==> config.mk <==
export PLATFORM = ihp-sg13g2
export DESIGN_NAME = alu_seq_core
export DESIGN_NICKNAME = d
export VERILOG_FILES = /design/src/rtl/alu_pkg.sv /design/src/rtl/alu_operand_regs.sv /design/src/rtl/alu_seq_core.sv
export SDC_FILE = /design/constraint.sdc
export NUM_CORES = 1
export LEC_CHECK = 0
export ABC_CLOCK_PERIOD_IN_PS = 2050
export BUFFER_PORTS_ARGS = -buffer_cell sg13g2_buf_2
export CELL_PAD_IN_SITES_DETAIL_PLACEMENT = 0
export CELL_PAD_IN_SITES_GLOBAL_PLACEMENT = 1
export CORE_ASPECT_RATIO = 2
export CORE_MARGIN = 30
export CORE_UTILIZATION = 47
export CTS_CLUSTER_SIZE = 5
export DETAILED_ROUTE_END_ITERATION = 16
export PLACE_DENSITY_LB_ADDON = 0.05
export SLEW_MARGIN = 20
export SYNTH_ARGS = -nofsm -noshare
export SYNTH_HDL_FRONTEND = slang
export SYNTH_HIERARCHICAL = 1
export SYNTH_SLANG_ARGS = --single-unit
==> constraint.sdc <==
create_clock -name clk -period 2.05 [get_ports clk]
set_input_delay 0.1025 -clock clk [delete_from_list [all_inputs] [get_ports clk]]
set_output_delay 0.1025 -clock clk [all_outputs]
set_load 0.01 [all_outputs]
==> src/rtl/alu_pkg.sv <==
// Shared types for the sequential ALU: opcodes, FSM states and flag bit positions.
// Flag positions are also consumed by the flag/7-segment display logic.
package alu_pkg;

   typedef enum logic [2:0] {
      OP_ADD = 3'b000,
      OP_SUB = 3'b001,
      OP_AND = 3'b010,
      OP_OR  = 3'b011,
      OP_XOR = 3'b100,
      OP_SHL = 3'b101,
      OP_SHR = 3'b110,
      OP_SRA = 3'b111
   } op_e;

   typedef enum logic {
      ST_IDLE = 1'b0,
      ST_EXEC = 1'b1
   } state_e;

   localparam int FLAG_CARRY = 0;
   localparam int FLAG_ZERO  = 1;
   localparam int FLAG_NEG   = 2;
   localparam int FLAG_OVF   = 3;
   localparam int FLAG_W     = 4;

   function automatic logic is_shift_op(input op_e o);
      return (o == OP_SHL) || (o == OP_SHR) || (o == OP_SRA);
   endfunction

endpackage

==> src/rtl/alu_operand_regs.sv <==
// Operand A/B registers loaded from the shared din bus.
// Loads are frozen while ena is low or an operation is in flight.
module alu_operand_regs
   import alu_pkg::*;
#(
   parameter int WIDTH = 8
) (
   input  logic             clk,
   input  logic             rst_n,
   input  logic             ena,
   input  logic             load,
   input  logic             sel_b,
   input  logic             busy,
   input  logic [WIDTH-1:0] din,
   output logic [WIDTH-1:0] reg_a,
   output logic [WIDTH-1:0] reg_b
);

   logic load_ok;

   assign load_ok = ena & load & ~busy;

   always_ff @(posedge clk or negedge rst_n) begin
      if (!rst_n) begin
         reg_a <= '0;
         reg_b <= '0;
      end else if (load_ok) begin
         if (sel_b) reg_b <= din;
         else       reg_a <= din;
      end
   end

endmodule

==> src/rtl/alu_seq_core.sv <==
// Sequential ALU core: operand registers, IDLE/EXEC FSM, datapath and result flags.
// Define ALU_BARREL_SHIFT_EN for single-cycle shifts; otherwise shifts step one bit per cycle.
//
// state   | meaning
// --------+---------------------------------------------------------------
// ST_IDLE | waiting for start; operands may be loaded
// ST_EXEC | operation in flight; shifts iterate here until the count hits 0
module alu_seq_core
   import alu_pkg::*;
#(
   parameter  int WIDTH   = 8,
   localparam int SHAMT_W = $clog2(WIDTH)
) (
   input  logic               clk,
   input  logic               rst_n,
   input  logic               ena,
   input  logic               load,
   input  logic               sel_b,
   input  logic [WIDTH-1:0]   din,
   input  logic               start,
   input  logic [2:0]         op,
   input  logic [SHAMT_W-1:0] shamt,
   output logic               busy,
   output logic               done,
   output logic [WIDTH-1:0]   y,
   output logic               carry,
   output logic               zero,
   output logic               neg,
   output logic               overflow
);

   localparam int MSB = WIDTH - 1;

   logic [WIDTH-1:0] reg_a, reg_b;
   state_e           state_q, state_d;
   op_e              op_q;
   logic [WIDTH-1:0] work_q, opb_q;
   logic             start_acc, complete;
   logic [WIDTH:0]   sum_ext, dif_ext;
   logic [WIDTH-1:0] res_y;
   logic             res_c, res_v;
`ifdef ALU_BARREL_SHIFT_EN
   logic [SHAMT_W-1:0] shamt_q;
   logic [WIDTH:0]     shl_ext, shr_ext, sra_ext;
`else
   logic [SHAMT_W-1:0] cnt_q;
   logic               sh_c_q;
   logic               shift_step;
`endif

   alu_operand_regs #(.WIDTH(WIDTH)) u_operand_regs (
      .clk   (clk),
      .rst_n (rst_n),
      .ena   (ena),
      .load  (load),
      .sel_b (sel_b),
      .busy  (busy),
      .din   (din),
      .reg_a (reg_a),
      .reg_b (reg_b)
   );

   assign busy = (state_q == ST_EXEC);

   always_ff @(posedge clk or negedge rst_n) begin
      if (!rst_n) state_q <= ST_IDLE;
      else        state_q <= state_d;
   end

   always_comb begin
      state_d   = state_q;
      start_acc = 1'b0;
      complete  = 1'b0;
`ifndef ALU_BARREL_SHIFT_EN
      shift_step = 1'b0;
`endif
      case (state_q)
         ST_IDLE: begin
            if (ena && start) begin
               start_acc = 1'b1;
               state_d   = ST_EXEC;
            end
         end
         ST_EXEC: begin
            if (ena) begin
`ifdef ALU_BARREL_SHIFT_EN
               complete = 1'b1;
               state_d  = ST_IDLE;
`else
               if (is_shift_op(op_q) && (cnt_q != '0)) begin
                  shift_step = 1'b1;
               end else begin
                  complete = 1'b1;
                  state_d  = ST_IDLE;
               end
`endif
            end
         end
         default: state_d = ST_IDLE;
      endcase
   end

   // Shift carry comes from an extra guard bit so shamt = 0 naturally yields 0.
   always_comb begin
      sum_ext = {1'b0, work_q} + {1'b0, opb_q};
      dif_ext = {1'b0, work_q} - {1'b0, opb_q};
      res_y   = work_q;
      res_c   = 1'b0;
      res_v   = 1'b0;
`ifdef ALU_BARREL_SHIFT_EN
      shl_ext = {1'b0, work_q} << shamt_q;
      shr_ext = {work_q, 1'b0} >> shamt_q;
      sra_ext = $signed({work_q, 1'b0}) >>> shamt_q;
`endif
      case (op_q)
         OP_ADD: begin
            res_y = sum_ext[MSB:0];
            res_c = sum_ext[WIDTH];
            res_v = (work_q[MSB] == opb_q[MSB]) && (sum_ext[MSB] != work_q[MSB]);
         end
         OP_SUB: begin
            res_y = dif_ext[MSB:0];
            res_c = dif_ext[WIDTH];
            res_v = (work_q[MSB] != opb_q[MSB]) && (dif_ext[MSB] != work_q[MSB]);
         end
         OP_AND: res_y = work_q & opb_q;
         OP_OR:  res_y = work_q | opb_q;
         OP_XOR: res_y = work_q ^ opb_q;
`ifdef ALU_BARREL_SHIFT_EN
         OP_SHL: begin res_y = shl_ext[MSB:0];   res_c = shl_ext[WIDTH]; end
         OP_SHR: begin res_y = shr_ext[WIDTH:1]; res_c = shr_ext[0];     end
         OP_SRA: begin res_y = sra_ext[WIDTH:1]; res_c = sra_ext[0];     end
`else
         OP_SHL, OP_SHR, OP_SRA: res_c = sh_c_q;
`endif
         default: res_y = work_q;
      endcase
   end

   always_ff @(posedge clk or negedge rst_n) begin
      if (!rst_n) begin
         op_q     <= OP_ADD;
         work_q   <= '0;
         opb_q    <= '0;
         done     <= 1'b0;
         y        <= '0;
         carry    <= 1'b0;
         zero     <= 1'b0;
         neg      <= 1'b0;
         overflow <= 1'b0;
`ifdef ALU_BARREL_SHIFT_EN
         shamt_q  <= '0;
`else
         cnt_q    <= '0;
         sh_c_q   <= 1'b0;
`endif
      end else begin
         done <= 1'b0;
         // Both operands are captured so a same-cycle load cannot leak into this op.
         if (start_acc) begin
            op_q   <= op_e'(op);
            work_q <= reg_a;
            opb_q  <= reg_b;
`ifdef ALU_BARREL_SHIFT_EN
            shamt_q <= shamt;
`else
            cnt_q  <= shamt;
            sh_c_q <= 1'b0;
`endif
         end
`ifndef ALU_BARREL_SHIFT_EN
         if (shift_step) begin
            cnt_q <= cnt_q - SHAMT_W'(1);
            case (op_q)
               OP_SHL: begin work_q <= {work_q[MSB-1:0], 1'b0};   sh_c_q <= work_q[MSB]; end
               OP_SHR: begin work_q <= {1'b0, work_q[MSB:1]};     sh_c_q <= work_q[0];   end
               OP_SRA: begin work_q <= {work_q[MSB], work_q[MSB:1]}; sh_c_q <= work_q[0]; end
               default: begin end
            endcase
         end
`endif
         if (complete) begin
            y        <= res_y;
            carry    <= res_c;
            zero     <= (res_y == '0);
            neg      <= res_y[MSB];
            overflow <= res_v;
            done     <= 1'b1;
         end
      end
   end

endmodule

# Word-level counts from Yosys, hierarchy flattened
# Index checks and enable logic that the tools add are counted.
[totals]
regBits = 53
elab_cells = 73
out_inout_bits = 14
input_bits = 20
[op_classes]
muxes = 22
bitwise = 7
n_eq_ne = 12
addsub = 3
n_reduce_logical = 14
[ops]
columns = ["cell", "count"]
rows = [
  ["$pmux W8 S5", 1],
  ["$pmux W8 S3", 1],
  ["$mux W8", 2],
  ["$eq A3 B3 Y1 const B", 4],
  ["$mux W1", 12],
  ["$add A8 B8 Y9", 1],
  ["$sub A8 B8 Y9", 1],
  ["$and A8 B8 Y8", 1],
  ["$logic_not A8 Y1", 1],
  ["$or A8 B8 Y8", 1],
  ["$xor A8 B8 Y8", 1],
  ["$eq A3 B2 Y1 const B", 2],
  ["$mux W3", 2],
  ["$pmux W1 S2", 3],
  ["$logic_and A1 B1 Y1", 4],
  ["$reduce_and A2 Y1", 2],
  ["$eq A3 B1 Y1 const B", 1],
  ["$logic_not A3 Y1", 1],
  ["$ne A1 B1 Y1", 3],
  ["$pmux W1 S3", 1],
  ["$reduce_bool A3 Y1", 1],
  ["$reduce_or A3 Y1", 1],
  ["$sub A3 B1 Y3 const B", 1],
  ["$and A1 B1 Y1", 2],
  ["6 further kinds", 8],
]

# Longest topological paths before layout
# Gate-level depths: netlist of the first run.
[depth]
word_depth = 8
mapped_depth = 11
ltp_nobuf = 10

# Cells and area by module
# The synthesis of the first run kept the hierarchy.
[modules_own_cells]
columns = ["mod", "seq_area_each_um2", "area_each_um2", "cells_per_inst", "instances"]
rows = [
  ["alu_seq_core", 1763.6, 5159.7, 409, 1],
  ["alu_operand_regs", 783.8, 1123.1, 36, 1],
]

# Least setup slack after synthesis of the first run
# OpenSTA, ideal clock, no wires.
[synth_timing]
path_kind = "reg2reg"
startpoint = "reg opb_q[0]"
endpoint = "reg zero"
setup_ns = 0.117
stages_incl_launch_ff = 11
path_slack_ns = 0.357
path_buffers = 0
arrival_ns = 1.576
synth_period_minus_slack_ns = 1.693
t_required_ns = 1.933
cell_sequence = "dfrbpq_1 > nand2b_1 > a221oi_1 > o21ai_1 > a22oi_1 > nor4_2 > o21ai_1 > mux2_1 > nor4_1 > nor2b_1 > a21o_1"
[synth_between]
elab_chain_cells = 3
word_cells_on_any_way = 7
classes_between = "2 x add/sub; 1 x mux; 3 x bitwise; 1 x reduce/logical"
[synth_lines]
columns = ["element", "line", "text"]
rows = [
  ["start: declaration", "alu_seq_core.sv:37", "logic [WIDTH-1:0] work_q, opb_q;"],
  ["start signal: assignment", "alu_seq_core.sv:163", "opb_q <= reg_b;"],
  ["$sub A8 B8 Y9 (tied with other cells)", "alu_seq_core.sv:106", "dif_ext = {1'b0, work_q} - {1'b0, opb_q};"],
  ["$pmux W8 S5 (*)", "alu_seq_core.sv:115", "case (op_q)"],
  ["$logic_not A8 Y1 (*)", "alu_seq_core.sv:185", "zero <= (res_y == '0);"],
  ["end signal: assignment", "alu_seq_core.sv:185", ""],
  ["end: declaration", "alu_seq_core.sv:27", "output logic zero,"],
]
# Every way passes the cells marked *; elsewhere a longest branch is shown, timed or not.
# A chain may end at the register's enable or synchronous reset.

# Worst setup path in the final report of the first run
[layout_timing]
startpoint = "reg work_q[0]"
endpoint = "reg zero"
[layout_between]
elab_chain_cells = 3
word_cells_on_any_way = 7
classes_between = "2 x add/sub; 1 x mux; 3 x bitwise; 1 x reduce/logical"
[layout_lines]
columns = ["element", "line", "text"]
rows = [
  ["start: declaration", "alu_seq_core.sv:37", ""],
  ["start signal: assignment", "alu_seq_core.sv:162", "work_q <= reg_a;"],
  ["start signal: assignment", "alu_seq_core.sv:175", "OP_SHL: begin work_q <= {work_q[MSB-1:0], 1'b0}; sh_c_q <= work_q[MSB]; end"],
  ["start signal: assignment", "alu_seq_core.sv:176", "OP_SHR: begin work_q <= {1'b0, work_q[MSB:1]}; sh_c_q <= work_q[0]; end"],
  ["$sub A8 B8 Y9 (tied with other cells)", "alu_seq_core.sv:106", ""],
  ["$pmux W8 S5 (*)", "alu_seq_core.sv:115", ""],
  ["$logic_not A8 Y1 (*)", "alu_seq_core.sv:185", ""],
]
# Marked as above.

==> metrics.txt, run 1 <==
# TYPE chip_impl_metric gauge
chip_impl_info{name="outcome",value="completed"} 1
chip_impl_metric{name="num_antenna_cells",unit=""} 0
chip_impl_metric{name="cp_data_required_time",unit="ns"} 2.12
chip_impl_metric{name="wl_metal4",unit="um"} 885
chip_impl_metric{name="die_area",unit="um2"} 31680
chip_impl_metric{name="power_share_of_the_clock_group",unit="%"} 11.0
chip_impl_metric{name="num-nets-final",unit=""} 533
chip_impl_metric{name="timing_worst_slew_pin_value",unit="ns"} 0.3631
chip_impl_metric{name="power.leakage",unit="uW"} 0.4140
chip_impl_metric{name="grt.total_usage",unit="%"} 6.156
chip_impl_info{name="cp-start-kind",value="flip-flop"} 1
chip_impl_metric{name="dp.final_hpwl",unit="um"} 11640
chip_impl_metric{name="drv_cap",unit=""} 0
chip_impl_metric{name="dr.first_iter.drc_count",unit=""} 180
chip_impl_metric{name="grt-ovfl-total",unit=""} 0
chip_impl_metric{name="yosys_register_bits",unit=""} 52
chip_impl_info{name="clock-root-buffer",value="sg13g2_buf_8"} 1
chip_impl_metric{name="antenna_left",unit=""} 0
chip_impl_metric{name="wl_metal3",unit="um"} 5681
chip_impl_metric{name="ios",unit=""} 34
chip_impl_metric{name="clockBufferDepth",unit=""} 2
chip_impl_metric{name="floorplan.initialDensity",unit="%"} 47.65
chip_impl_metric{name="post-route-drc-count",unit=""} 0
chip_impl_metric{name="synthesis.area_per_instance",unit="um2"} 14.12
chip_impl_metric{name="synthesis.instances",unit=""} 445
chip_impl_metric{name="post_route_cells_drive_above_1_share",unit="%"} 10.68
chip_impl_metric{name="cts_buf_count",unit=""} 9
chip_impl_metric{name="pre_cts_slack",unit="ns"} 0.1580
chip_impl_metric{name="ir_drop",unit="uV"} 6400
chip_impl_metric{name="routedLengthmetal2",unit="um"} 7703
chip_impl_metric{name="ctsHoldBuffers",unit=""} 0
chip_impl_metric{name="synth_sequential_area_ratio",unit="%"} 40.55
chip_impl_metric{name="worst-path-max-fanout",unit=""} 8
chip_impl_metric{name="p_sw",unit="uW"} 1981
chip_impl_metric{name="die_w",unit="um"} 141.8
chip_impl_metric{name="post-route-period-util",unit="%"} 91.75
chip_impl_metric{name="core_occupancy_in_the_finished_layout",unit="%"} 52.88
chip_impl_metric{name="switching_share_of_power",unit="%"} 37.69
chip_impl_metric{name="intPower",unit="uW"} 3274
chip_impl_metric{name="well_tap_count",unit=""} 0
chip_impl_info{name="hold_path_class",value="in2reg"} 1
chip_impl_metric{name="insertion_delay",unit="ns"} 0.18
chip_impl_metric{name="synth.net_count",unit=""} 465
chip_impl_metric{name="drt_pass1_iterations",unit=""} 4
chip_impl_metric{name="routed-via-count",unit=""} 3517
chip_impl_metric{name="power_frac_seq",unit="%"} 43.8
chip_impl_metric{name="wl",unit="um"} 14290
chip_impl_metric{name="flow.area_growth_from_synthesis",unit="%"} 10.97
chip_impl_metric{name="timing.reg2reg.worst_path_depth",unit=""} 10
chip_impl_metric{name="pwr-share-comb",unit="%"} 45.2
chip_impl_metric{name="synthesis.yosys.warnings",unit=""} 4
chip_impl_metric{name="setup-violations-final",unit=""} 0
chip_impl_info{name="setup_cp_type",value="reg2reg"} 1
chip_impl_metric{name="setup_ws",unit="ns"} 0.1691
chip_impl_metric{name="crit_arrival",unit="ns"} 1.95
chip_impl_metric{name="timing.fmax",unit="GHz"} 0.5317
chip_impl_metric{name="floorplan.die.height",unit="um"} 223.5
chip_impl_metric{name="worstHoldPathCells",unit=""} 3
chip_impl_metric{name="grt_start_max_net_pins",unit=""} 9
chip_impl_metric{name="drv_slew",unit=""} 0
chip_impl_metric{name="io_buffers",unit=""} 33
chip_impl_metric{name="fp-row-count",unit=""} 43
chip_impl_info{name="layout.cells.most_common_list",value="sg13g2_o21ai_1 (75), sg13g2_nand2_1 (60), sg13g2_dfrbpq_1 (52), sg13g2_buf_1 (50)"} 1
chip_impl_info{name="final_common_cell",value="sg13g2_o21ai_1"} 1
chip_impl_info{name="tritoncts_clock_tree",value="built"} 1
chip_impl_metric{name="rel_slew_slack",unit="%"} 85.52
chip_impl_metric{name="area_inside_the_core_boundary",unit="um2"} 13190
chip_impl_metric{name="post_drt_wl_per_cell",unit="um"} 27.75
chip_impl_metric{name="syn-cell-area",unit="um2"} 6283
chip_impl_metric{name="n_fill_cell",unit=""} 793
chip_impl_metric{name="grt_pass1_wl",unit="um"} 22260
chip_impl_metric{name="power_density_normalized_to_cell_area",unit="nW/um2"} 753.7
chip_impl_metric{name="power",unit="uW"} 5256
chip_impl_metric{name="detail_route.vias_per_cell",unit=""} 6.829
chip_impl_metric{name="yosys.cell_types.count",unit=""} 31
chip_impl_metric{name="place.gp.congestion",unit=""} 0.4985
chip_impl_metric{name="layout_min_cycle_time",unit="ns"} 1.881
chip_impl_metric{name="first_global_vias",unit=""} 3394
chip_impl_metric{name="cts.reportedPaths.clkPinSlew",unit="ns"} 0.03
chip_impl_metric{name="fin_skew",unit="ns"} 0.004940
chip_impl_info{name="worst_setup_path_end_kind",value="flip-flop"} 1
chip_impl_metric{name="clock_sink_count",unit=""} 52
chip_impl_metric{name="htree_num_levels",unit=""} 3
chip_impl_metric{name="drv_fanout",unit=""} 0
chip_impl_metric{name="hold_viol",unit=""} 0
chip_impl_metric{name="antenna_found_initial",unit=""} 0
[metrics by stage]
step	instances	cell area, um2	setup TNS (ns)	hold WS, ns
floorplan	445	6283	0	0.1981
global route	515	6973	-0.001171	0.08516
CTS	512	6942	0	0.07061
finish	515	6973	0	0.08777
detailed placement	499	6708	0	0.2739
global placement	499	6708	0	0.2659
[power groups by stage]
stage	logic [uW]	clock network [uW]	registers (uW)
after floorplan	1700	0	2210
after global placement	2330	0	2310
after detailed placement	2350	0	2320
after CTS	2360	585	2310
after global routing	2660	617	2360
final	2380	576	2300
[sequential cells by signal (all words and copies together), names as in the netlist]
signal / count
opb_q: 8
u_operand_regs/reg_a: 8
u_operand_regs/reg_b: 8
work_q: 8
y: 8
cnt_q: 3
op_q: 3
busy: 1
carry: 1
done: 1
overflow: 1
sh_c_q: 1
zero: 1
[worst paths after layout]
kind	slack [ns]	to	from
hold / removal	0.09	cnt_q[2]	shamt[2]
min in group asynchronous	0.14	overflow	rst_n
hold reg to reg	0.28	opb_q[6]	u_operand_regs/reg_b[6]
setup reg to reg	0.17	zero	work_q[0]
max in group asynchronous	1.43	u_operand_regs/reg_b[7]	rst_n
setup / recovery	0.17	zero	work_q[0]
[critical path, stage by stage, from the launching register on]
cell	delay, ns
sg13g2_dfrbpq_1	0.25
sg13g2_nand3_1	0.14
sg13g2_a221oi_1	0.23
sg13g2_o21ai_1	0.18
sg13g2_o21ai_1	0.12
sg13g2_and2_1	0.15
sg13g2_mux2_1	0.17
sg13g2_nor4_1	0.22
sg13g2_nor4_2	0.10
sg13g2_and4_1	0.10
sg13g2_a21o_1	0.11
[cells by family after synthesis]
group	count (synthesis)	share of synthesized area [%]
and+or+nand+nor	167	22.84
AOI/OAI and AO/OA	138	21.42
buffers and inverters	56	6.296
DFF	52	40.55
muxes	26	7.509
xor gates and xnor gates	6	1.386
[routing by layer]
metal / vias to the layer above / global-route usage, % / part of all wire (%)
Metal1: 1757 / - / -
Metal2: 1636 / 16.43 / 54
Metal3: 122 / 8.776 / 40
Metal4: 2 / 0.1684 / 6.2
Metal5: - / 0 / 0.15
[Yosys cell counts, drive strengths merged]
master	n	area (um2)
inv	27	152.4
a21oi	36	326.6
nand2b	6	54.43
or2	2	18.14
dfrbpq	52	2547
a221oi	11	159.7
o21ai	75	680.4
nor4	12	152.4
nor2b	4	36.29
xor2	2	29.03
mux2	26	471.7
buf	29	243.1
xnor2	4	58.06
nand2	61	446.3
nor3	17	168.7
and4	3	43.55
a21o	3	38.10
and3	1	12.70
nor2	33	239.5
and2	8	72.58
nand4	2	21.77
a22oi	13	141.0
nand3	17	154.2
or4	1	14.52
[area by class of cell]
| class | count | area [um2] | share of cell area, % |
|---|---|---|---|
| timing repair buffer | 86 | 689.5 | 9.888 |
| inverter | 27 | 152.4 | 2.186 |
| clock buffer | 9 | 212.3 | 3.044 |
| sequential | 52 | 2547 | 36.53 |
| clock inverter | 4 | 21.77 | 0.3123 |
| multi-input combinational | 337 | 3349 | 48.04 |
[repair_timing]
action | in CTS | in global routing
resized for setup | 0 | 2
setup endpoints to repair | 0 | 1
setup buffers | 0 | 3
Note: power is estimated with default switching activity, not from simulation.
==> run 2: changes to the inputs <==
--- a/config.mk
+++ b/config.mk
@@ -7,16 +7,15 @@
 export LEC_CHECK = 0
 export ABC_CLOCK_PERIOD_IN_PS = 2050
 export BUFFER_PORTS_ARGS = -buffer_cell sg13g2_buf_2
-export CELL_PAD_IN_SITES_DETAIL_PLACEMENT = 0
-export CELL_PAD_IN_SITES_GLOBAL_PLACEMENT = 1
+export CELL_PAD_IN_SITES_DETAIL_PLACEMENT = 2
+export CELL_PAD_IN_SITES_GLOBAL_PLACEMENT = 2
 export CORE_ASPECT_RATIO = 2
 export CORE_MARGIN = 30
-export CORE_UTILIZATION = 47
+export CORE_UTILIZATION = 39
 export CTS_CLUSTER_SIZE = 5
 export DETAILED_ROUTE_END_ITERATION = 16
 export PLACE_DENSITY_LB_ADDON = 0.05
 export SLEW_MARGIN = 20
 export SYNTH_ARGS = -nofsm -noshare
 export SYNTH_HDL_FRONTEND = slang
-export SYNTH_HIERARCHICAL = 1
 export SYNTH_SLANG_ARGS = --single-unit
==> metrics.txt, run 2 <==
# TYPE chip_impl_metric gauge
chip_impl_info{name="outcome",value="completed"} 1
chip_impl_metric{name="ios",unit=""} 34
chip_impl_metric{name="flow.area_growth_from_synthesis",unit="%"} 8.564
chip_impl_metric{name="final.setup.tns",unit="ns"} 0
chip_impl_metric{name="cp_data_required_time",unit="ns"} 2.10
chip_impl_metric{name="cts.reportedPaths.clkPinSlew",unit="ns"} 0.03
chip_impl_metric{name="power",unit="uW"} 5709
chip_impl_metric{name="detail_route.vias_per_cell",unit=""} 7.143
chip_impl_metric{name="timing_worst_slew_pin_value",unit="ns"} 0.4804
chip_impl_info{name="hold_path_class",value="in2reg"} 1
chip_impl_metric{name="place.gp.congestion",unit=""} 0.4979
chip_impl_metric{name="synthesis.yosys.warnings",unit=""} 1
chip_impl_info{name="netlist_top_cells_count",value="sg13g2_nor2_1 (59), sg13g2_o21ai_1 (58), sg13g2_dfrbpq_1 (52), sg13g2_nand2_1 (52), sg13g2_buf_1 (34)"} 1
chip_impl_metric{name="synthesis.instances",unit=""} 483
chip_impl_metric{name="synth_sequential_area_ratio",unit="%"} 37.69
chip_impl_metric{name="insertion_delay",unit="ns"} 0.18
chip_impl_metric{name="timing.fmax",unit="GHz"} 0.5269
chip_impl_info{name="tritoncts_clock_tree",value="built"} 1
chip_impl_metric{name="grt-ovfl-total",unit=""} 0
chip_impl_metric{name="synth.net_count",unit=""} 503
chip_impl_info{name="synthTopCellsByArea",value="sg13g2_dfrbpq_1 (38%), sg13g2_mux2_1 (7.8%), sg13g2_o21ai_1 (7.8%), sg13g2_nor2_1 (6.3%), sg13g2_nand2_1 (5.6%)"} 1
chip_impl_metric{name="drv_cap",unit=""} 0
chip_impl_metric{name="post_drt_wl_per_cell",unit="um"} 37.31
chip_impl_metric{name="antenna_left",unit=""} 0
chip_impl_metric{name="drv_fanout",unit=""} 0
chip_impl_info{name="worst_setup_path_end_kind",value="flip-flop"} 1
chip_impl_metric{name="yosys.cell_types.count",unit=""} 33
chip_impl_metric{name="clock_sink_count",unit=""} 52
chip_impl_metric{name="cts_buf_count",unit=""} 9
chip_impl_metric{name="syn-cell-area",unit="um2"} 6759
chip_impl_metric{name="floorplan.initialDensity",unit="%"} 39.39
chip_impl_info{name="synthDominantAreaCellType",value="sg13g2_dfrbpq_1"} 1
chip_impl_info{name="cpMaxStageDelayCell",value="sg13g2_dfrbpq_1"} 1
chip_impl_metric{name="fp-row-count",unit=""} 49
chip_impl_metric{name="num-nets-final",unit=""} 564
chip_impl_metric{name="grt_pass1_wl",unit="um"} 30540
chip_impl_metric{name="synthesis.area_per_instance",unit="um2"} 13.99
chip_impl_info{name="post-synth-top-count-cell",value="sg13g2_nor2_1"} 1
chip_impl_metric{name="wl_metal4",unit="um"} 1101
chip_impl_metric{name="die_area",unit="um2"} 37680
chip_impl_metric{name="post_route_cells_drive_above_1_share",unit="%"} 9.707
chip_impl_metric{name="wl_metal3",unit="um"} 6770
chip_impl_metric{name="wl",unit="um"} 20370
chip_impl_metric{name="well_tap_count",unit=""} 0
chip_impl_metric{name="crit_arrival",unit="ns"} 1.94
chip_impl_info{name="grt_setup_unrepaired",value="no"} 1
chip_impl_metric{name="ir_drop",unit="uV"} 4303
chip_impl_metric{name="io_buffers",unit=""} 33
chip_impl_metric{name="post-route-drc-count",unit=""} 0
chip_impl_info{name="setup_cp_type",value="reg2reg"} 1
chip_impl_metric{name="antenna_found_initial",unit=""} 0
chip_impl_metric{name="worst-path-max-fanout",unit=""} 8
chip_impl_metric{name="critPathMaxStageDelay",unit="ns"} 0.24
chip_impl_metric{name="grt_start_max_net_pins",unit=""} 9
chip_impl_metric{name="first_global_vias",unit=""} 4016
chip_impl_metric{name="die_w",unit="um"} 153.1
chip_impl_metric{name="setup-violations-final",unit=""} 0
chip_impl_metric{name="proportion_of_netlist_area_held_by_the_largest_area_contributor",unit="%"} 37.69
chip_impl_metric{name="dr.first_iter.drc_count",unit=""} 297
chip_impl_metric{name="power.leakage",unit="uW"} 0.6216
chip_impl_metric{name="num_antenna_cells",unit=""} 0
chip_impl_metric{name="hold_viol",unit=""} 0
chip_impl_metric{name="area_inside_the_core_boundary",unit="um2"} 17160
chip_impl_info{name="timing.critical_path.cells",value="nor2b_2 -> o21ai_1 -> a22oi_1 -> buf_1 -> and4_1 -> nor3_1 -> a221oi_1 -> and4_1 -> nand4_1 -> o21ai_1"} 1
chip_impl_info{name="cp-start-kind",value="flip-flop"} 1
chip_impl_metric{name="floorplan.die.height",unit="um"} 246.2
chip_impl_metric{name="routedLengthmetal2",unit="um"} 12500
chip_impl_metric{name="fin_skew",unit="ns"} 0.008248
chip_impl_metric{name="clockBufferDepth",unit=""} 2
chip_impl_metric{name="layout_min_cycle_time",unit="ns"} 1.898
chip_impl_metric{name="drt_pass1_iterations",unit=""} 4
chip_impl_metric{name="post-route-period-util",unit="%"} 92.59
chip_impl_info{name="clock-root-buffer",value="sg13g2_buf_8"} 1
chip_impl_metric{name="routed-via-count",unit=""} 3900
chip_impl_metric{name="power_density_normalized_to_cell_area",unit="nW/um2"} 778.1
chip_impl_info{name="worst_path_dominant_cell_family",value="simple AND/OR/NAND/NOR gates"} 1
chip_impl_info{name="yosys_most_used_dff",value="sg13g2_dfrbpq_1"} 1
chip_impl_metric{name="post-cts-setup-buffers",unit=""} 0
chip_impl_info{name="layout.cells.most_common_list",value="sg13g2_nor2_1 (59), sg13g2_o21ai_1 (58), sg13g2_buf_1 (58), sg13g2_nand2_1 (52), sg13g2_dfrbpq_1 (52)"} 1
chip_impl_metric{name="htree_num_levels",unit=""} 3
chip_impl_info{name="final_common_cell",value="sg13g2_nor2_1"} 1
chip_impl_metric{name="yosys_register_bits",unit=""} 52
chip_impl_metric{name="dp.final_hpwl",unit="um"} 16870
chip_impl_metric{name="grt.total_usage",unit="%"} 7.384
chip_impl_metric{name="rel_slew_slack",unit="%"} 80.84
chip_impl_metric{name="drv_slew",unit=""} 0
chip_impl_metric{name="cp.buffers_inverters",unit=""} 1
[run 2: report_power, final]
group / internal, uW / total [uW] / switching [uW]
sequential: 2030 / 2310 / 288
clock: 330 / 605 / 275
combinational: 1030 / 2790 / 1760
total: 3380 / 5710 / 2330
[run 2: area by class of cell]
type | count | area, um2
fill | 1218 | 9821
inverter | 20 | 116.1
clock buffer | 9 | 212.3
clock inverter | 4 | 21.77
sequential | 52 | 2547
multi-input combinational | 366 | 3683
timing repair buffer | 95 | 756.6
[run 2: repair_timing]
action | 4_1_cts | 5_1_grt
setup endpoints to repair | 0 | 3
gates resized for setup | 0 | 4
hold buffers | 0 | 0
[run 2: worst reg2reg max path, delay by kind of cell (launching register included)]
family	cells	stage delay, ns
buf+inv	1	0.19
flops	1	0.24
simple gates	5	0.80
compound gates	4	0.56
[run 2: cells by family (layout without fill, tap and decap cells)]
logic type	Yosys count	count (layout)	synth area share [%]
buffers and inverters	65	128	8.081
xor gates and xnor gates	4	4	0.8591
AOI/OAI and AO/OA	126	126	19.19
DFF	52	52	37.69
muxes	29	29	7.786
and+or+nand+nor	207	207	26.39
[run 2: final timing paths]
check / from / endpoint / slack [ns] / depth (start not counted)
setup / recovery: opb_q[0] / zero / 0.15 / 10
hold / removal: op[0] / op_q[0] / 0.08 / 3
setup reg to reg: opb_q[0] / zero / 0.15 / 10
hold reg to reg: u_operand_regs.reg_b[5] / opb_q[5] / 0.29 / 2
max in group asynchronous: rst_n / u_operand_regs.reg_a[2] / 1.37 / 3
min in group asynchronous: rst_n / opb_q[7] / 0.16 / 1
[run 2: per-stage QoR]
| stage | area (um2) | setup slack, ns | std cells | hold slack, ns | utilization [%] |
|---|---|---|---|---|---|
| after global placement | 7082 | 0.1724 | 533 | 0.2679 | 41.27 |
| after CTS | 7316 | 0.09585 | 546 | 0.06182 | 42.64 |
| after floorplan | 6759 | 0.4176 | 483 | 0.1981 | - |
| final | 7337 | 0.1520 | 546 | 0.07960 | 42.76 |
| after detailed placement | 7082 | 0.1018 | 533 | 0.2700 | 41.27 |
| after global routing | 7337 | 0.006137 | 546 | 0.06913 | 42.76 |
[run 2: routing by layer]
metal,up-vias,part of all wire [%],track usage (%)
Metal4,0,5.4,0.5253
Metal5,-,0,0
Metal3,120,33,8.496
Metal2,1903,61,22.21
Metal1,1877,-,-
==> run 3: changes to the inputs <==
--- a/config.mk
+++ b/config.mk
@@ -7,14 +7,14 @@
 export LEC_CHECK = 0
 export ABC_CLOCK_PERIOD_IN_PS = 2050
 export BUFFER_PORTS_ARGS = -buffer_cell sg13g2_buf_2
-export CELL_PAD_IN_SITES_DETAIL_PLACEMENT = 2
-export CELL_PAD_IN_SITES_GLOBAL_PLACEMENT = 2
+export CELL_PAD_IN_SITES_DETAIL_PLACEMENT = 0
+export CELL_PAD_IN_SITES_GLOBAL_PLACEMENT = 1
 export CORE_ASPECT_RATIO = 2
 export CORE_MARGIN = 30
-export CORE_UTILIZATION = 39
+export CORE_UTILIZATION = 47
 export CTS_CLUSTER_SIZE = 5
 export DETAILED_ROUTE_END_ITERATION = 16
-export PLACE_DENSITY_LB_ADDON = 0.05
+export PLACE_DENSITY_LB_ADDON = 0.08
 export SLEW_MARGIN = 20
 export SYNTH_ARGS = -nofsm -noshare
 export SYNTH_HDL_FRONTEND = slang
==> metrics.txt, run 3 (synthesis gave the netlist of run 2 again) <==
# TYPE chip_impl_metric gauge
chip_impl_metric{name="area_inside_the_core_boundary",unit="um2"} 14050
chip_impl_metric{name="worst-path-max-fanout",unit=""} 6
chip_impl_metric{name="power_density_normalized_to_cell_area",unit="nW/um2"} 740.6
chip_impl_info{name="final_common_cell",value="sg13g2_buf_1"} 1
chip_impl_metric{name="power.leakage",unit="uW"} 0.4406
chip_impl_metric{name="sequential_area",unit="um2"} 2547
chip_impl_metric{name="drv_cap",unit=""} 0
chip_impl_metric{name="cp_data_required_time",unit="ns"} 2.10
chip_impl_metric{name="hold_viol",unit=""} 0
chip_impl_metric{name="post-cts-setup-buffers",unit=""} 0
chip_impl_metric{name="cts.reportedPaths.clkPinSlew",unit="ns"} 0.03
chip_impl_metric{name="first_global_vias",unit=""} 3547
chip_impl_metric{name="intPower",unit="uW"} 3385
chip_impl_metric{name="post_drt_wl_per_cell",unit="um"} 28.21
chip_impl_metric{name="insertion_delay",unit="ns"} 0.18
chip_impl_metric{name="power_share_of_the_clock_group",unit="%"} 10.5
chip_impl_metric{name="place.gp.congestion",unit=""} 0.5059
chip_impl_info{name="cp-startpoint",value="opb_q[1]"} 1
chip_impl_info{name="path_common_cell",value="sg13g2_a221oi_1"} 1
chip_impl_info{name="outcome",value="completed"} 1
chip_impl_info{name="r2r-end",value="zero"} 1
chip_impl_metric{name="timing.fmax",unit="GHz"} 0.5234
chip_impl_metric{name="drt_pass1_iterations",unit=""} 7
chip_impl_metric{name="dp.final_hpwl",unit="um"} 12670
chip_impl_metric{name="fp-row-count",unit=""} 44
chip_impl_metric{name="post-route-drc-count",unit=""} 0
chip_impl_info{name="hold_path_class",value="in2reg"} 1
chip_impl_metric{name="cts.repair.resized",unit=""} 0
chip_impl_metric{name="p_sw",unit="uW"} 2059
chip_impl_metric{name="ir_drop",unit="uV"} 5727
chip_impl_metric{name="cts_buf_count",unit=""} 9
chip_impl_info{name="tritoncts_clock_tree",value="built"} 1
chip_impl_metric{name="fin_skew",unit="ns"} 0.003358
chip_impl_metric{name="finalInstanceArea",unit="um2"} 7352
chip_impl_info{name="grt_setup_unrepaired",value="no"} 1
chip_impl_metric{name="multi_input_area",unit="um2"} 3665
chip_impl_metric{name="num-nets-final",unit=""} 569
chip_impl_metric{name="crit_arrival",unit="ns"} 1.96
chip_impl_metric{name="dr.first_iter.drc_count",unit=""} 240
chip_impl_metric{name="post-route-period-util",unit="%"} 93.20
chip_impl_metric{name="layout_min_cycle_time",unit="ns"} 1.911
chip_impl_metric{name="antenna_left",unit=""} 0
chip_impl_metric{name="routed-via-count",unit=""} 3783
chip_impl_metric{name="clockBufferDepth",unit=""} 2
chip_impl_metric{name="rrSetupSlack",unit="ns"} 0.14
chip_impl_metric{name="grt_pass1_wl",unit="um"} 24340
chip_impl_metric{name="grt-ovfl-total",unit=""} 0
chip_impl_metric{name="post_route_cells_drive_above_1_share",unit="%"} 8.893
chip_impl_metric{name="grt_start_max_net_pins",unit=""} 9
chip_impl_metric{name="pre_cts_slack",unit="ns"} 0.1404
chip_impl_metric{name="setup-violations-final",unit=""} 0
chip_impl_metric{name="grt_metal2_usage",unit="%"} 18.99
chip_impl_metric{name="grt.total_usage",unit="%"} 6.483
chip_impl_metric{name="htree_num_levels",unit=""} 3
chip_impl_metric{name="setup_ws",unit="ns"} 0.1394
chip_impl_info{name="setup_cp_type",value="reg2reg"} 1
chip_impl_metric{name="antenna_found_initial",unit=""} 0
chip_impl_info{name="timing.critical_path.cells",value="inv_1 -> a21oi_2 -> a221oi_1 -> nor2_1 -> a221oi_1 -> or3_1 -> and4_1 -> nand4_1 -> o21ai_1"} 1
chip_impl_info{name="setup.worst_path.end",value="zero"} 1
chip_impl_metric{name="clock_sink_count",unit=""} 52
chip_impl_info{name="cpMaxStageDelayCell",value="sg13g2_a221oi_1"} 1
chip_impl_metric{name="grt_util_metal4",unit="%"} 0.1105
chip_impl_metric{name="use_metal3",unit="%"} 8.268
chip_impl_metric{name="well_tap_count",unit=""} 0
chip_impl_info{name="worst_setup_path_end_kind",value="flip-flop"} 1
chip_impl_metric{name="wl",unit="um"} 15540
chip_impl_metric{name="ctsHoldBuffers",unit=""} 0
chip_impl_metric{name="critPathMaxStageDelay",unit="ns"} 0.30
chip_impl_metric{name="pwr-share-comb",unit="%"} 47.4
chip_impl_metric{name="die_area",unit="um2"} 33240
chip_impl_metric{name="timing.reg2reg.worst_path_depth",unit=""} 9
chip_impl_metric{name="final.setup.tns",unit="ns"} 0
chip_impl_info{name="cp-start-kind",value="flip-flop"} 1
chip_impl_info{name="grt.busiest_layer",value="Metal2"} 1
chip_impl_metric{name="n_fill_cell",unit=""} 874
chip_impl_metric{name="floorplan.initialDensity",unit="%"} 48.10
chip_impl_metric{name="detail_route.vias_per_cell",unit=""} 6.866
chip_impl_info{name="worstReg2RegStart",value="opb_q[1]"} 1
chip_impl_metric{name="core_occupancy_in_the_finished_layout",unit="%"} 52.32
chip_impl_metric{name="timing_worst_slew_pin_value",unit="ns"} 0.4692
chip_impl_metric{name="switching_share_of_power",unit="%"} 37.82
chip_impl_metric{name="die_w",unit="um"} 144.8
chip_impl_metric{name="num_antenna_cells",unit=""} 0
chip_impl_metric{name="postPlaceCellArea",unit="um2"} 7100
chip_impl_info{name="layout.cells.most_common_list",value="sg13g2_buf_1 (65), sg13g2_nor2_1 (59), sg13g2_o21ai_1 (58), sg13g2_nand2_1 (52), sg13g2_dfrbpq_1 (52)"} 1
chip_impl_metric{name="hold_slack",unit="ns"} 0.08452
chip_impl_info{name="clock-root-buffer",value="sg13g2_buf_8"} 1
chip_impl_metric{name="drv_slew",unit=""} 0
chip_impl_metric{name="flow.area_growth_from_synthesis",unit="%"} 8.779
chip_impl_metric{name="ios",unit=""} 34
chip_impl_metric{name="power_frac_seq",unit="%"} 42.0
chip_impl_metric{name="drv_fanout",unit=""} 0
chip_impl_metric{name="rel_slew_slack",unit="%"} 81.29
chip_impl_metric{name="floorplan.die.height",unit="um"} 229.6
chip_impl_metric{name="io_buffers",unit=""} 33
-- run 3: how the worst min path moves through the flow --
stage	start	to	slack [ns]	cells past startpoint
floorplan	rst_n	busy	0.20	0
global placement	op[2]	op_q[2]	0.26	3
detailed placement	op[1]	op_q[1]	0.27	3
CTS	op[1]	op_q[1]	0.07	3
global route	op[1]	op_q[1]	0.08	3
finish	op[1]	op_q[1]	0.08	3
-- run 3: routing by layer --
metal   vias to the layer above  wire, um
Metal2                     1751      8768
Metal5                        -         0
Metal4                        0       869
Metal1                     1887         -
Metal3                      145      5904
-- run 3: power groups by stage --
| stage | logic, uW | registers [uW] | clock network, uW |
|---|---|---|---|
| 6_report | 2580 | 2290 | 574 |
| 5_1_grt | 2880 | 2340 | 621 |
| 4_1_cts | 2560 | 2290 | 590 |
| 3_5_place_dp | 2550 | 2310 | 0 |
| 3_3_place_gp | 2530 | 2290 | 0 |
| 2_1_floorplan | 1940 | 2180 | 0 |
-- run 3: stage by stage --
stage                     cells  power (uW)
after global routing        551        5840
final                       551        5445
after global placement      536        4819
after detailed placement    536        4858
after floorplan             483        4122
after CTS                   549        5446
-- run 3: final cells by class --
cell class,count,area share [%]
clock buffer,9,2.887
clock inverter,4,0.2962
inverter,20,1.579
multi-input combinational,366,49.85
sequential,52,34.65
timing repair buffer,100,10.74
-- run 3: worst max-delay path: cells and delay by family (launching register included) --
family,cells,cell delay [ns]
compound gates,4,0.80
flops,1,0.22
buf+inv,1,0.14
simple gates,4,0.62
